This design was run with modified .lib files in place of the original ASAP7 PDK's. Gate delays, capacitances and power were changed (see the excerpt below), so these are not the results of the original ASAP7. The PDK's .lef, .gds and wire RC files are unchanged.

===== src/rtl/text_buffer_pkg.sv =====
// Shared types and constants for the character text buffer.
// The SCROLL state exists only when TEXT_BUFFER_SCROLL_EN is defined.
package text_buffer_pkg;

    localparam logic [8:0] FILL_DEFAULT = 9'h120;

`ifdef TEXT_BUFFER_SCROLL_EN
    typedef enum logic [1:0] {
        IDLE,
        CLEAR,
        SCROLL
    } state_t;
`else
    typedef enum logic [1:0] {
        IDLE,
        CLEAR
    } state_t;
`endif

endpackage


===== src/rtl/text_buffer_ram.sv =====
// Character cell storage: one write port, one registered display read port and,
// with TEXT_BUFFER_SCROLL_EN, a combinational internal read port for scrolling.
module text_buffer_ram #(
    parameter int          DEPTH  = 64,
    parameter int          AW     = 6,
    parameter int          DATA_W = 9,
    parameter logic [DATA_W-1:0] FILL = '0
) (
    input  logic              clk,
    input  logic              rst,
    input  logic              we,
    input  logic [AW-1:0]     waddr,
    input  logic [DATA_W-1:0] wdata,
    input  logic [AW-1:0]     rd_addr,
`ifdef TEXT_BUFFER_SCROLL_EN
    input  logic [AW-1:0]     ird_addr,
    output logic [DATA_W-1:0] ird_data,
`endif
    output logic [DATA_W-1:0] rd_data
);

    logic [DATA_W-1:0] mem [DEPTH];

    always_ff @(posedge clk) begin
        if (we) begin
            mem[waddr] <= wdata;
        end
    end

    // Non-blocking write above means a same-cycle read sees the old cell.
    always_ff @(posedge clk) begin
        if (rst) begin
            rd_data <= FILL;
        end else if ({1'b0, rd_addr} >= (AW+1)'(DEPTH)) begin
            rd_data <= FILL;
        end else begin
            rd_data <= mem[rd_addr];
        end
    end

`ifdef TEXT_BUFFER_SCROLL_EN
    assign ird_data = mem[ird_addr];
`endif

endmodule


===== src/rtl/text_buffer.sv =====
// Text-mode character buffer with cursor, backspace and clear sequencer.
// Define TEXT_BUFFER_SCROLL_EN to scroll up one row instead of wrapping.
module text_buffer
    import text_buffer_pkg::*;
#(
    parameter int COLS   = 16,
    parameter int ROWS   = 4,
    parameter int DATA_W = 9,
    parameter logic [DATA_W-1:0] FILL = DATA_W'(FILL_DEFAULT),
    localparam int DEPTH = COLS * ROWS,
    localparam int AW    = $clog2(DEPTH)
) (
    input  logic              clk,
    input  logic              rst,
    input  logic              wr_en,
    input  logic [DATA_W-1:0] wr_data,
    input  logic              bs,
    input  logic              clr,
    input  logic [AW-1:0]     rd_addr,
    output logic [DATA_W-1:0] rd_data,
    output logic [AW-1:0]     cursor,
    output logic              busy
);

    localparam logic [AW-1:0] LAST = AW'(DEPTH - 1);

    state_t            state;
    logic [AW-1:0]     addr;
    logic              we;
    logic [AW-1:0]     waddr;
    logic [DATA_W-1:0] wdata;
    logic [AW-1:0]     bs_addr;

`ifdef TEXT_BUFFER_SCROLL_EN
    logic [AW-1:0]     ird_addr;
    logic [DATA_W-1:0] ird_data;
    assign ird_addr = addr + AW'(COLS);
`endif

    assign bs_addr = (cursor == '0) ? '0 : cursor - 1'b1;
    assign busy    = (state != IDLE);

    always_comb begin
        we    = 1'b0;
        waddr = addr;
        wdata = FILL;
        unique case (state)
            IDLE: begin
                if (clr) begin
                    we = 1'b0;
                end else if (wr_en) begin
                    we    = 1'b1;
                    waddr = cursor;
                    wdata = wr_data;
                end else if (bs) begin
                    we    = 1'b1;
                    waddr = bs_addr;
                end
            end
            CLEAR: begin
                we = 1'b1;
            end
`ifdef TEXT_BUFFER_SCROLL_EN
            SCROLL: begin
                we = 1'b1;
                if (addr < AW'(DEPTH - COLS)) begin
                    wdata = ird_data;
                end
            end
`endif
            default: we = 1'b0;
        endcase
    end

    always_ff @(posedge clk) begin
        if (rst) begin
            state  <= CLEAR;
            addr   <= '0;
            cursor <= '0;
        end else begin
            unique case (state)
                IDLE: begin
                    if (clr) begin
                        state  <= CLEAR;
                        addr   <= '0;
                        cursor <= '0;
                    end else if (wr_en) begin
                        if (cursor == LAST) begin
`ifdef TEXT_BUFFER_SCROLL_EN
                            state <= SCROLL;
                            addr  <= '0;
`else
                            cursor <= '0;
`endif
                        end else begin
                            cursor <= cursor + 1'b1;
                        end
                    end else if (bs) begin
                        cursor <= bs_addr;
                    end
                end
                CLEAR: begin
                    if (addr == LAST) begin
                        state <= IDLE;
                    end else begin
                        addr <= addr + 1'b1;
                    end
                end
`ifdef TEXT_BUFFER_SCROLL_EN
                SCROLL: begin
                    if (addr == LAST) begin
                        state  <= IDLE;
                        cursor <= AW'(DEPTH - COLS);
                    end else begin
                        addr <= addr + 1'b1;
                    end
                end
`endif
                default: state <= IDLE;
            endcase
        end
    end

    text_buffer_ram #(
        .DEPTH  (DEPTH),
        .AW     (AW),
        .DATA_W (DATA_W),
        .FILL   (FILL)
    ) u_ram (
        .clk      (clk),
        .rst      (rst),
        .we       (we),
        .waddr    (waddr),
        .wdata    (wdata),
        .rd_addr  (rd_addr),
`ifdef TEXT_BUFFER_SCROLL_EN
        .ird_addr (ird_addr),
        .ird_data (ird_data),
`endif
        .rd_data  (rd_data)
    );

endmodule


===== config.mk =====
export PLATFORM = asap7
export DESIGN_NAME = text_buffer
export DESIGN_NICKNAME = d
export VERILOG_FILES = /design/src/rtl/text_buffer_pkg.sv /design/src/rtl/text_buffer_ram.sv /design/src/rtl/text_buffer.sv
export SDC_FILE = /design/constraint.sdc
export NUM_CORES = 1
export LEC_CHECK = 0
export ABC_AREA = 1
export ABC_CLOCK_PERIOD_IN_PS = 1270
export BC_NLDM_LIB_FILES = /design/modified/asap7sc7p5t_AO_RVT_FF_nldm_211120.lib /design/modified/asap7sc7p5t_INVBUF_RVT_FF_nldm_220122.lib /design/modified/asap7sc7p5t_OA_RVT_FF_nldm_211120.lib /design/modified/asap7sc7p5t_SIMPLE_RVT_FF_nldm_211120.lib /design/modified/asap7sc7p5t_SEQ_RVT_FF_nldm_220123.lib
export BUFFER_PORTS_ARGS = -buffer_cell BUFx4_ASAP7_75t_R
export CAP_MARGIN = 10
export CORE_MARGIN = 1.2
export CORE_UTILIZATION = 43
export CORNER = BC
export CTS_BUF_LIST = BUFx16f_ASAP7_75t_R
export CTS_CLUSTER_DIAMETER = 8
export DETAILED_ROUTE_END_ITERATION = 6
export RECOVER_POWER = 25
export SLEW_MARGIN = 20
export SYNTH_ARGS = -nofsm -noshare
export SYNTH_HDL_FRONTEND = slang
export SYNTH_HIERARCHICAL = 1
export SYNTH_MINIMUM_KEEP_SIZE = 0
export SYNTH_SLANG_ARGS = --single-unit

===== constraint.sdc =====
# times in ps, capacitances in fF
create_clock -name clk -period 1270 [get_ports clk]
set_input_delay 254 -clock clk [delete_from_list [all_inputs] [get_ports clk]]
set_output_delay 254 -clock clk [all_outputs]
set_load 5 [all_outputs]

===== asap7_excerpts/config.mk =====
# Some lines of asap7/config.mk
# A value set with ?= is a default, which the design's own settings replace.
export DONT_USE_CELLS          = *x1p*_ASAP7* *xp*_ASAP7*
export DONT_USE_CELLS          += SDF* ICG*
export IO_PLACER_H             ?= M4
export IO_PLACER_V             ?= M5
export MIN_ROUTING_LAYER       ?= M2
export MIN_CLK_ROUTING_LAYER   ?= M4
export MAX_ROUTING_LAYER       ?= M7

===== asap7_excerpts/tech.lef =====
# Some lines of asap7/lef/asap7_tech_1x_201209.lef
LAYER M2
  TYPE ROUTING ;
  DIRECTION HORIZONTAL ;
  WIDTH 0.018 ;
  PITCH 0.045 0.036 ;
END M2
LAYER M3
  TYPE ROUTING ;
  DIRECTION VERTICAL ;
  PITCH 0.036 ;
  WIDTH 0.018 ;
END M3
LAYER M4
  TYPE ROUTING ;
  DIRECTION HORIZONTAL ;
  PITCH 0.048 ;
  WIDTH 0.024 ;
END M4
LAYER M5
  TYPE ROUTING ;
  DIRECTION VERTICAL ;
  PITCH 0.048 ;
  WIDTH 0.024 ;
END M5
LAYER M6
  TYPE ROUTING ;
  DIRECTION HORIZONTAL ;
  PITCH 0.064 ;
  WIDTH 0.032 ;
END M6
LAYER M7
  TYPE ROUTING ;
  DIRECTION VERTICAL ;
  PITCH 0.064 ;
  WIDTH 0.032 ;
  TYPE ROUTING ;
  DIRECTION VERTICAL ;
END M7
# Some lines of asap7/lef/asap7sc7p5t_28_R_1x_220121a.lef
SITE asap7sc7p5t
  CLASS CORE ;
  SIZE 0.054 BY 0.270 ;
END asap7sc7p5t

===== asap7_excerpts/setRC.tcl =====
# Some lines of asap7/setRC.tcl
# Resistance in kohm and capacitance in fF, per um of wire. Final timing uses extracted values instead.
set_layer_rc -layer M2 -resistance 4.62311E-02 -capacitance 1.84542E-01
set_layer_rc -layer M3 -resistance 3.63251E-02 -capacitance 1.53955E-01
set_layer_rc -layer M4 -resistance 2.03083E-02 -capacitance 1.89434E-01
set_layer_rc -layer M5 -resistance 1.93005E-02 -capacitance 1.71593E-01
set_layer_rc -layer M6 -resistance 1.18619E-02 -capacitance 1.76146E-01
set_layer_rc -layer M7 -resistance 1.25311E-02 -capacitance 1.47030E-01
set_wire_rc -signal -resistance 3.23151E-02 -capacitance 1.73323E-01
set_wire_rc -clock -resistance 5.13971E-02 -capacitance 1.44549E-01

===== asap7_excerpts/modified/cells.lib =====
/* modified .lib (not the original values) */
/* Excerpt of the modified library that the flow read. It holds, for a selection of cell families,
   the type with the most total area after synthesis of run 1. It also covers part of the worst
   setup path after layout of run 1. Delay tables are given for some arcs of that path, cut to the
   rows and columns near its slews and loads. Of an arc's conditions, only those that set its delay
   on the path are kept. The other tables are samples, cut to their first index points. All files
   have the units and conditions of the first. Everything else is left out. */
/* /design/modified/asap7sc7p5t_AO_RVT_FF_nldm_211120.lib (modified) */
library (asap7sc7p5t_AO_RVT_FF_nldm_211120) {
  delay_model : table_lookup;
  capacitive_load_unit (1,ff);
  leakage_power_unit : "1pW";
  time_unit : "1ps";
  voltage_unit : "1V";
  nom_voltage : 0.77;
  lu_table_template (delay_template_7x7_x1) {
    variable_1 : input_net_transition;
    variable_2 : total_output_net_capacitance;
  }
  cell (AO21x1_ASAP7_75t_R) {
    area : 0.08748;
    leakage_power () {
      value : 91.8569;
    }
    pin (Y) {
      direction : output;
      function : "(A1 * A2) + (B)";
      max_capacitance : 46.08;
      timing () {
        related_pin : "A1";
        timing_sense : positive_unate;
        timing_type : combinational;
        cell_rise (delay_template_7x7_x1) {
          index_1 ("5, 10");
          index_2 ("0.72, 1.44, 2.88");
          values ( \
            "18.9505, 22.4464, 28.7082", \
            "20.2998, 23.8015, 30.0549" \
          );
        }
      }
    }
    pin (A1) {
      direction : input;
      capacitance : 0.78741;
    }
    pin (A2) {
      direction : input;
      capacitance : 0.8054;
    }
    pin (B) {
      direction : input;
      capacitance : 0.805768;
    }
  }
}
/* /design/modified/asap7sc7p5t_INVBUF_RVT_FF_nldm_220122.lib (modified) */
library (asap7sc7p5t_INVBUF_RVT_FF_nldm_211120) {
  lu_table_template (delay_template_7x7_x1) {
    variable_1 : input_net_transition;
    variable_2 : total_output_net_capacitance;
  }
  cell (BUFx2_ASAP7_75t_R) {
    area : 0.0729;
    leakage_power () {
      value : 108.723;
    }
    pin (Y) {
      direction : output;
      function : "A";
      max_capacitance : 92.16;
    }
    pin (A) {
      direction : input;
      capacitance : 0.565501;
    }
  }
  cell (BUFx4_ASAP7_75t_R) {
    area : 0.10206;
    pin (Y) {
      direction : output;
      function : "A";
      max_capacitance : 184.32;
      timing () {
        related_pin : "A";
        timing_sense : positive_unate;
        timing_type : combinational;
        cell_rise (delay_template_7x7_x1) {
          index_1 ("5, 10, 20");
          index_2 ("2.88, 5.76");
          values ( \
            "24.5803, 28.2345", \
            "26.7053, 30.447", \
            "30.9749, 34.5987" \
          );
        }
      }
    }
    pin (A) {
      direction : input;
      capacitance : 0.570327;
    }
  }
  cell (INVx1_ASAP7_75t_R) {
    area : 0.04374;
    leakage_power () {
      value : 38.8133;
    }
    pin (Y) {
      direction : output;
      function : "!A";
      max_capacitance : 46.08;
      timing () {
        related_pin : "A";
        timing_sense : negative_unate;
        timing_type : combinational;
        cell_rise (delay_template_7x7_x1) {
          index_1 ("20, 40, 80");
          index_2 ("0.72, 1.44, 2.88, 5.76");
          values ( \
            "10.8579, 14.4433, 20.0929, 29.5974", \
            "14.4782, 19.2327, 26.8009, 38.2608", \
            "19.4599, 25.9877, 36.0763, 51.5041" \
          );
        }
      }
    }
    pin (A) {
      direction : input;
      capacitance : 0.724739;
    }
  }
}
/* /design/modified/asap7sc7p5t_OA_RVT_FF_nldm_211120.lib (modified) */
library (asap7sc7p5t_OA_RVT_FF_nldm_211120) {
  lu_table_template (delay_template_7x7_x1) {
    variable_1 : input_net_transition;
    variable_2 : total_output_net_capacitance;
  }
  cell (OA21x2_ASAP7_75t_R) {
    area : 0.10206;
    leakage_power () {
      value : 95.8983;
    }
    pin (Y) {
      direction : output;
      function : "(A1 * B) + (A2 * B)";
      max_capacitance : 92.16;
    }
    pin (A1) {
      direction : input;
      capacitance : 0.550338;
    }
    pin (A2) {
      direction : input;
      capacitance : 0.577156;
    }
    pin (B) {
      direction : input;
      capacitance : 0.566326;
    }
  }
  cell (OAI21x1_ASAP7_75t_R) {
    area : 0.11664;
    pin (Y) {
      direction : output;
      function : "(!A1 * !A2) + (!B)";
      max_capacitance : 46.08;
      timing () {
        related_pin : "B";
        timing_sense : negative_unate;
        timing_type : combinational;
        when : "(!A1 * A2)";
        cell_fall (delay_template_7x7_x1) {
          index_1 ("5, 10, 20, 40");
          index_2 ("1.44, 2.88, 5.76");
          values ( \
            "11.5245, 15.7922, 24.2407", \
            "13.5825, 17.8317, 26.3377", \
            "17.0214, 22.0884, 30.7214", \
            "21.4691, 28.0678, 38.8878" \
          );
        }
      }
    }
    pin (A1) {
      direction : input;
      capacitance : 1.1029;
    }
    pin (A2) {
      direction : input;
      capacitance : 0.960239;
    }
    pin (B) {
      direction : input;
      capacitance : 1.22721;
    }
  }
}
/* /design/modified/asap7sc7p5t_SIMPLE_RVT_FF_nldm_211120.lib (modified) */
library (asap7sc7p5t_SIMPLE_RVT_FF_nldm_250407) {
  lu_table_template (delay_template_7x7) {
    variable_1 : input_net_transition;
    variable_2 : total_output_net_capacitance;
  }
  power_lut_template (power_template_7x7) {
    variable_1 : input_transition_time;
    variable_2 : total_output_net_capacitance;
  }
  cell (AND3x1_ASAP7_75t_R) {
    area : 0.08748;
    cell_leakage_power : 66.4168;
    leakage_power () {
      value : 66.4168;
    }
    pin (Y) {
      direction : output;
      function : "(A * B * C)";
      max_capacitance : 46.08;
      timing () {
        related_pin : "B";
        timing_sense : positive_unate;
        timing_type : combinational;
        cell_rise (delay_template_7x7) {
          index_1 ("20, 40, 80");
          index_2 ("11.52, 23.04");
          values ( \
            "56.9176, 91.3476", \
            "60.4462, 94.8917", \
            "65.2154, 99.845" \
          );
        }
      }
    }
    pin (A) {
      direction : input;
      capacitance : 0.614123;
    }
    pin (B) {
      direction : input;
      capacitance : 0.5757;
    }
    pin (C) {
      direction : input;
      capacitance : 0.606692;
    }
  }
  cell (NAND2x1_ASAP7_75t_R) {
    area : 0.08748;
    cell_leakage_power : 102.232;
    leakage_power () {
      value : 102.232;
    }
    pin (Y) {
      direction : output;
      function : "(!A) + (!B)";
      max_capacitance : 46.08;
      timing () {
        related_pin : "B";
        timing_sense : negative_unate;
        timing_type : combinational;
        cell_rise (delay_template_7x7) {
          index_1 ("80, 160, 320");
          index_2 ("0.72, 1.44, 2.88, 5.76, 11.52");
          values ( \
            "23.177, 29.2979, 38.9689, 54.2463, 77.5574", \
            "32.8329, 40.7079, 53.5874, 73.6933, 104.493", \
            "48.4527, 58.8753, 75.6011, 102.263, 143.237" \
          );
        }
      }
      internal_power () {
        related_pin : "B";
        rise_power (power_template_7x7) {
          index_1 ("5, 10, 20");
          index_2 ("0.72, 1.44, 2.88");
          values ( \
            "0.139856, 0.152907, 0.16485", \
            "0.127557, 0.13888, 0.152052", \
            "0.123209, 0.129983, 0.139071" \
          );
        }
      }
    }
    pin (A) {
      direction : input;
      capacitance : 0.960292;
    }
    pin (B) {
      direction : input;
      capacitance : 0.961689;
    }
  }
  cell (NOR2x1_ASAP7_75t_R) {
    area : 0.08748;
    cell_leakage_power : 56.4237;
    leakage_power () {
      value : 56.4237;
    }
    pin (Y) {
      direction : output;
      function : "(!A * !B)";
      max_capacitance : 46.08;
      timing () {
        related_pin : "A";
        timing_sense : negative_unate;
        timing_type : combinational;
        cell_fall (delay_template_7x7) {
          index_1 ("10, 20, 40");
          index_2 ("5.76, 11.52, 23.04, 46.08");
          values ( \
            "22.3696, 36.9797, 66.0856, 124.22", \
            "25.8412, 40.4692, 69.6039, 127.794", \
            "32.6646, 47.5363, 76.6912, 134.853" \
          );
        }
      }
      internal_power () {
        related_pin : "B";
        rise_power (power_template_7x7) {
          index_1 ("5, 10, 20");
          index_2 ("0.72, 1.44, 2.88");
          values ( \
            "0.303044, 0.310047, 0.31568", \
            "0.295258, 0.301065, 0.308719", \
            "0.293882, 0.296828, 0.30171" \
          );
        }
      }
    }
    pin (A) {
      direction : input;
      capacitance : 1.02407;
    }
    pin (B) {
      direction : input;
      capacitance : 1.03794;
    }
  }
  cell (OR2x2_ASAP7_75t_R) {
    area : 0.08748;
    cell_leakage_power : 83.3032;
    leakage_power () {
      value : 83.3032;
    }
    pin (Y) {
      direction : output;
      function : "(A) + (B)";
      max_capacitance : 92.16;
      timing () {
        related_pin : "A";
        timing_sense : positive_unate;
        timing_type : combinational;
        cell_rise (delay_template_7x7) {
          index_1 ("5, 10, 20");
          index_2 ("1.44, 2.88, 5.76");
          values ( \
            "20.4257, 23.7938, 29.7313", \
            "22.6575, 26.0168, 31.9654", \
            "26.8638, 30.2231, 36.1558" \
          );
        }
      }
    }
    pin (A) {
      direction : input;
      capacitance : 0.780802;
    }
    pin (B) {
      direction : input;
      capacitance : 0.777977;
    }
  }
  cell (XOR2x2_ASAP7_75t_R) {
    area : 0.16038;
    cell_leakage_power : 212.922;
    leakage_power () {
      value : 212.922;
    }
    pin (Y) {
      direction : output;
      function : "(A * !B) + (!A * B)";
      max_capacitance : 92.16;
      timing () {
        related_pin : "A";
        timing_sense : non_unate;
        timing_type : combinational;
        cell_rise (delay_template_7x7) {
          index_1 ("5, 10");
          index_2 ("1.44, 2.88");
          values ( \
            "27.461, 30.5343", \
            "29.2053, 32.2836" \
          );
        }
      }
    }
    pin (A) {
      direction : input;
      capacitance : 1.03566;
    }
    pin (B) {
      direction : input;
      capacitance : 1.12501;
    }
  }
}
/* /design/modified/asap7sc7p5t_SEQ_RVT_FF_nldm_220123.lib (modified) */
library (asap7sc7p5t_SEQ_RVT_FF_nldm_220123) {
  lu_table_template (delay_template_7x7) {
    variable_1 : input_net_transition;
    variable_2 : total_output_net_capacitance;
  }
  power_lut_template (passive_power_template_7x1) {
    variable_1 : input_transition_time;
  }
  cell (DFFHQNx1_ASAP7_75t_R) {
    area : 0.2916;
    leakage_power () {
      value : 194.4;
    }
    pin (QN) {
      direction : output;
      function : "IQN";
      max_capacitance : 46.08;
      timing () {
        related_pin : "CLK";
        timing_sense : non_unate;
        timing_type : rising_edge;
        cell_rise (delay_template_7x7) {
          index_1 ("5, 10, 20");
          index_2 ("0.72, 1.44, 2.88");
          values ( \
            "41.181, 45.2452, 51.8901", \
            "43.0999, 47.1155, 53.7681", \
            "46.2279, 50.2945, 56.9383" \
          );
        }
      }
    }
    pin (CLK) {
      direction : input;
      capacitance : 0.709934;
      internal_power () {
        when : "(!D * !QN)";
        fall_power (passive_power_template_7x1) {
          index_1 ("5, 10, 20");
          values ( \
            "0.70074, 0.695084, 0.69005" \
          );
        }
      }
    }
    pin (D) {
      direction : input;
      capacitance : 0.845036;
    }
    ff (IQN,IQNN) {
      clocked_on : "CLK";
      next_state : "!D";
    }
  }
}

(results with the modified .lib)
Use of the excerpt's cells after synthesis of run 1 --
Cells by type:
- DFFHQNx1 | count 598, area of all instances 174.377 sq um
- NOR2x1 | count 654, area of all instances 57.212 sq um
- NAND2x1 | count 617, area of all instances 53.975 sq um
- OA21x2 | count 378, area of all instances 38.579 sq um
- OAI21x1 | count 252, area of all instances 29.393 sq um
- AO21x1 | count 211, area of all instances 18.458 sq um
- BUFx2 | count 187, area of all instances 13.632 sq um
- AND3x1 | count 133, area of all instances 11.635 sq um
- INVx1 | count 121, area of all instances 5.293 sq um
- XOR2x2 | count 3, area of all instances 0.481 sq um
- BUFx4 | count 3, area of all instances 0.306 sq um
- OR2x2 | count 2, area of all instances 0.175 sq um
- other types (20) | count 400, area of all instances 50.155 sq um
- total | count 3559, area of all instances 453.671 sq um

Cell delays on the worst setup path of the routed design of run 1 --
Extracted parasitics: loads include the wires, and delays are computed at the effective capacitance, not at the whole load.
Start of the path: path kind input to register, arrival at the input port 254.0 ps
Arcs:
- BUFx4 | pins A -> Y, edge in and out rise -> rise, wire delay to the input 0.0 ps, slew at the input 0.1 ps, fanout 2, load 2.16 fF, cell delay 21.6 ps, output arrival 275.6 ps
- NOR2x1 | pins A -> Y, edge in and out rise -> fall, wire delay to the input 0.2 ps, slew at the input 11.8 ps, fanout 13, load 14.64 fF, cell delay 44.4 ps, output arrival 320.2 ps
- NAND2x1 | pins B -> Y, edge in and out fall -> rise, wire delay to the input 1.6 ps, slew at the input 88.9 ps, fanout 8, load 7.19 fF, cell delay 61.9 ps, output arrival 383.7 ps
- OA22x2 | pins A2 -> Y, edge in and out rise -> rise, wire delay to the input 1.0 ps, slew at the input 80.5 ps, fanout 1, load 1.32 fF, cell delay 43.0 ps, output arrival 427.6 ps
- OAI21x1 | pins B -> Y, edge in and out rise -> fall, wire delay to the input 0.1 ps, slew at the input 14.3 ps, fanout 5, load 4.21 fF, cell delay 23.1 ps, output arrival 450.9 ps
- INVx1 | pins A -> Y, edge in and out fall -> rise, wire delay to the input 1.1 ps, slew at the input 43.1 ps, fanout 4, load 2.64 fF, cell delay 26.1 ps, output arrival 478.1 ps
- AND3x1 | pins B -> Y, edge in and out rise -> rise, wire delay to the input 0.2 ps, slew at the input 32.6 ps, fanout 8, load 16.86 fF, cell delay 72.4 ps, output arrival 550.7 ps
- NAND2x1 | pins B -> Y, edge in and out rise -> fall, wire delay to the input 4.9 ps, slew at the input 125.6 ps, fanout 18, load 18.91 fF, cell delay 91.4 ps, output arrival 646.9 ps
- NAND2x1 | pins B -> Y, edge in and out fall -> rise, wire delay to the input 8.9 ps, slew at the input 151.6 ps, fanout 1, load 0.61 fF, cell delay 30.7 ps, output arrival 686.4 ps
- OA21x2 | pins B -> Y, edge in and out rise -> rise, wire delay to the input 0.0 ps, slew at the input 33.5 ps, fanout 1, load 1.16 fF, cell delay 29.4 ps, output arrival 715.9 ps
At the end point: arrival 716.0 ps, data required time 1340.8 ps, path slack 624.8 ps

(results with the modified .lib)
==> impl_results.md, run 1 <==
- CTS Sinks: 598
- Register Area: 174 um^2
- Post-CTS Setup Bufs: 0
- Setup Skew: 10.9 ps
- Number of diodes: 0
- Layout cell share with drive strength beyond 1: 0.188
- TritonCTS Buffers: 43
- Commonest non-fill, non-tap cell in the layout: NOR2x1
- Drt pass-1 iters: 4
- H-tree depth: 2
- Routability Congestion: 0.558
- Main synth FF type: DFFHQNx1
- Die height: 34.9 um
- Filler cells: 5232
- Async set-or-reset flop fraction in the synthesized netlist: 0
- Area Growth Syn to Fin: 2.55%
- Setup TNS: 0 ps
- Tmin final: 645 ps
- IO Count: 36
- Status: finished clean
- Mapped Nets: 3579
- Critical path arrival: 716 ps
- Antenna Violating Nets Remaining: 0
- Multi-input gate area: 249 um^2
- Worst Tran Pin Value: 252 ps
- Fmax: 1550 MHz
- CP Max Fanout: 18
- YS warnings: 33
- Vias post-DR: 28800
- CTS tree: done
- Grt total ovfl: 0
- Lkg Pwr: 354 nW
- Tot GR Track Use: 0.0967
- Hold Path Class: flop to flop
- Unrepaired setup endpoints after global routing: false
- Worst-Skew Late Latency: 93 ps
- Initial Util: 0.436
- Total die area: 1220 um^2
- Clock buffer depth: 3
- DP Area: 444 um^2
- Chip Width: 34.9 um
- Row count: 119
- Hold_buf cts: 0
- Final worst-path cycle share: 0.508
- Critical path type: input port to flop
- Worst relative slew slack: 0.212
- WP data required: 1341 ps
- Vias/cell: 7.76
- Post-DP HPWL: 6010 um
- Yosys reg bits: 598
- Final Max Tran Viols: 0
- Final Cell Area: 465 um^2
- Port bufs: 35
- Mapped Avg Cell Area: 0.127 um^2
- Synth cell types: 32
- Pwr Density: 3240 nW/um^2
- Total of max-cap violations: 0
- CTS root buffer: BUFx16f
- Layout Nets: 3395
- WL/cell: 2.72 um
- CP startpoint kind: input port
- Final hold vios: 0
- Vias in the first global route: 24600
- # setup viols final: 0
- Core Region: 1040 um^2
- Pin count of the biggest net entering global routing: 122
- Routed WL: 10100 um
- Drt initial violations: 544
- CP Capture Type: flop
- Post-Syn Area: 454 um^2
- DRC viols: 0
- Worst-path clk slew: 19 ps
- Cells after Synth: 3559
- Power Total: 0.00151 W
- Seq/Total Area, Yosys: 0.384
- Most frequent cells in the layout: NOR2x1, NAND2x1, DFFHQNx1, OA21x2, OAI21x1
- Resize count post-CTS: 0
- IR drop worst, VDD: 1.28 mV
- First-pass GRT wire length: 14800 um
==> cells by family after synthesis <==
group / after synthesis / synth area share
buffers and inverters: 416 / 0.0663
AOI/OAI and AO/OA: 855 / 0.195
xor gates and xnor gates: 4 / 0.00141
and+or+nand+nor: 1686 / 0.353
DFF: 598 / 0.384
==> synth_stat cells (4+ instances only) <==
cell type  number  area share
NOR2x1        654        0.13
NAND2x1       617        0.12
DFFHQNx1      598        0.38
OA21x2        378       0.085
OAI21x1       252       0.065
AO21x1        211       0.041
BUFx2         187       0.030
NOR3x1        168       0.059
AND3x1        133       0.026
INVx1         121       0.012
AND2x2        105       0.020
BUFx3          66       0.013
BUFx6f         22      0.0071
BUFx4f          5      0.0013
NOR2x2          5      0.0016
OA22x2          5      0.0016
AOI21x1         4      0.0010
==> where the power goes <==
part | internal [W] | switching (W)
sequential | 0.000730 | 0.0000252
combinational | 0.0000773 | 0.000113
clock | 0.000194 | 0.000365
total | 0.00100 | 0.000503
==> worst max-delay path: stages <==
cell and delay (ps):
BUFx4 22, NOR2x1 44, NAND2x1 62, OA22x2 43, OAI21x1 23, INVx1 26, AND3x1 72, NAND2x1 91
NAND2x1 31, OA21x2 29
==> sequential cells by signal (all words and copies together) (netlist names) <==
name and count:
cursor 6, addr 6, u_ram/rd_data 9, u_ram/mem 576, state 1
==> metal layers <==
metal	track usage	wire, um
M7	0	0
M6	0	0
M5	0.0113	133
M4	0.0176	688
M3	0.186	4610
M2	0.255	4630
==> through the flow <==
step | instances | setup slack [ps] | hold slack, ps | utilization
floorplan | 3559 | 664 | 56.5 | -
global placement | 3626 | 562 | 57.6 | 0.427
detailed placement | 3626 | 557 | 57.4 | 0.427
CTS | 3704 | 653 | 57.9 | 0.446
global route | 3706 | 605 | 59.0 | 0.447
finish | 3706 | 625 | 57.8 | 0.447
==> layout make-up <==
| cell class | count | area share |
|---|---|---|
| multi-input cells | 2545 | 0.536 |
| repair buffers | 58 | 0.0138 |
| clock buffers | 45 | 0.0310 |
| flip-flops and latches | 598 | 0.375 |
| well taps | 298 | 0.0187 |
| clock inverters | 33 | 0.0129 |
| inverters | 129 | 0.0131 |
==> final timing paths <==
path | startpoint | end | slack [ps] | cells past startpoint
setup / recovery | clr | u_ram/mem[0][6] | 625 | 10
hold / removal | u_ram/mem[10][3] | u_ram/mem[10][3] | 58 | 2
setup reg to reg | state[0] | u_ram/mem[0][6] | 702 | 10
hold reg to reg | u_ram/mem[10][3] | u_ram/mem[10][3] | 58 | 2
Power figures use the tool's default switching activity.
==> inputs of run 2 (changes only) <==
ABC_CLOCK_PERIOD_IN_PS = 560   (was 1270)
clock period = 560 ps   (was 1270 ps; I/O delays follow)
(results with the modified .lib)
==> impl_results.md, run 2 (synthesis results as in run 1) <==
- Row count: 119 (unchanged)
- Lkg Pwr: 370 nW (+4.5%)
- Critical path arrival: 564 ps (-151 ps)
- Most flop-heavy register: u_ram/mem
- Resize count post-CTS: 0 (unchanged)
- Setup TNS: 0 ps (unchanged)
- Crit path capture: u_ram/rd_data[6]
- CP Capture Type: flop
- H-tree depth: 2 (unchanged)
- Critical path type: input port to flop
- Chip Width: 34.9 um (unchanged)
- IO Count: 36 (unchanged)
- Vias in the first global route: 24700 (+0.085%)
- Register-to-Register Path Depth: 12 (+2)
- Drt pass-1 iters: 3 (-1)
- Routed WL: 10000 um (-0.19%)
- Port bufs: 35 (unchanged)
- Worst-Skew Late Latency: 93 ps (about the same)
- # setup viols final: 0 (unchanged)
- Fmax: 2060 MHz
- Layout Nets: 3495 (+2.9%)
- Worst-path clk slew: 18 ps (about the same)
- TritonCTS Buffers: 45 (+4.7%)
- CTS tree: done
- DRC viols: 0 (unchanged)
- Reg-to-reg slack, setup: 75 ps (-628 ps)
- CTS root buffer: BUFx16f
- Area Growth Syn to Fin: 4.89%
- Clock buffer depth: 3 (unchanged)
- Hold Path Class: input port to flop
- Pwr Density: 7260 nW/um^2 (+120%)
- Final Max Tran Viols: 0 (unchanged)
- Antenna Violating Nets Remaining: 0 (unchanged)
- M3 WL: 4580 um (-0.52%)
- Power Total: 0.00346 W (+130%)
- WL M4: 666 um (-3.2%)
- Final hold vios: 0 (unchanged)
- Status: finished clean
- Grt total ovfl: 0 (unchanged)
- Die height: 34.9 um (unchanged)
- Total of max-cap violations: 0 (unchanged)
- Unrepaired setup endpoints after global routing: false
- PnR worst setup slack: 74.5 ps (-550 ps)
- Routability Congestion: 0.562 (+0.68%)
- Largest registers: u_ram/mem (576), u_ram/rd_data (9)
- Initial Util: 0.436 (unchanged)
- Vias/cell: 7.54 (-2.8%)
- WL/cell: 2.64 um (-2.9%)
- WP data required: 639 ps (-702 ps)
- Top sig layer: M5
- IR drop worst, VDD: 3.86 mV (+200%)
- Hold depth: 2 (unchanged)
- Vias post-DR: 28700 (-0.13%)
- Worst Tran Pin Value: 275 ps (+23.3 ps)
- CTS Sinks: 598 (unchanged)
- Tot GR Track Use: 0.0967 (about the same)
- Most frequent cells in the layout: NOR2x1, NAND2x1, DFFHQNx1, OA21x2, OAI21x1
- Post-DP HPWL: 6300 um (+4.9%)
- Number of diodes: 0 (unchanged)
- Final worst-path cycle share: 0.867
- Multi-input gate area: 249 um^2 (about the same)
- Total die area: 1220 um^2 (unchanged)
- Final core occ: 0.457 (+0.0102)
- Worst relative slew slack: 0.139 (-0.0727)
- Register Area: 174 um^2 (unchanged)
- Layout cell share with drive strength beyond 1: 0.214 (+0.0262)
- CP Max Fanout: 67 (+49)
- Max reg flops: 576 (unchanged)
- Setup WS pre-CTS: 61.6 ps (-495 ps)
- Drt initial violations: 413 (-24%)
- WL M2: 4670 um (+0.76%)
- CP startpoint kind: input port
- Tmin final: 486 ps
- Hold_buf cts: 0 (unchanged)
- Commonest non-fill, non-tap cell in the layout: NOR2x1
- Core Region: 1040 um^2 (unchanged)
- CP Launch Point: rd_addr[0]
- Setup Skew: 10.6 ps (-0.260 ps)
- Post-CTS Setup Bufs: 0 (unchanged)
- Pin count of the biggest net entering global routing: 76 (-38%)
- Final hold slack: 56.8 ps (-0.981 ps)
- FF-to-FF End: u_ram/mem[21][8]
- Filler cells: 5243 (+0.21%)
- Reg2reg start: state[0]
- First-pass GRT wire length: 14800 um (-0.35%)
run 2: cell count changes in the layout (fill, tap and decap cells not counted), moves of 2 or more:
| cell | previous run | this run |
|---|---|---|
| CKINVDCx8 | 3 | 5 |
| CKINVDCx10 | 2 | 0 |
| CKINVDCx5p33 | 1 | 6 |
| BUFx2 | 1 | 19 |
| INVx1 | 134 | 126 |
| BUFx3 | 17 | 79 |
| BUFx6f | 4 | 23 |
| INVx3 | 4 | 8 |
run 2: routing by layer:
layer	GRT usage	vias up
M1	-	11300
M2	0.259	16300
M3	0.184	1048
M4	0.0189	92
M5	0.0108	0
M6	0	0
M7	0	-
run 2: report_power, final:
group          internal, W  switching [W]
Combinational     0.000167       0.000260
Clock             0.000463       0.000854
Sequential         0.00166      0.0000546
Total              0.00229        0.00117
run 2: cell type report:
class,count,share of cell area
clock buffer,47,0.0317
clock inverter,35,0.0148
inverter,129,0.0127
multi-input combinational,2545,0.524
sequential,598,0.366
tap,298,0.0183
timing repair buffer,156,0.0323
run 2: stage by stage:
step                      cell area [um^2]  cells
after floorplan                        454   3559
after global placement                 454   3726
after detailed placement               454   3726
after CTS                              476   3808
after global routing                   476   3808
final                                  476   3808
run 2: critical path: stages:
cell and delay [ps]:
BUFx12 29, INVx3 135, BUFx2 89, NOR2x1 20
OAI21x1 16, AND3x1 32, NOR3x1 22, NOR3x1 23
NOR2x1 16, NOR2x1 11, NOR2x1 14
run 2: how the worst min path moves through the flow:
stage / startpoint / endpoint / slack [ps]
final: rst / cursor[2] / 57
after CTS: rst / cursor[2] / 46
after detailed placement: u_ram/mem[6][2] / u_ram/mem[6][2] / 57
after global placement: u_ram/mem[18][7] / u_ram/mem[18][7] / 57
after global routing: clr / addr[5] / 48
after floorplan: u_ram/mem[10][3] / u_ram/mem[10][3] / 56
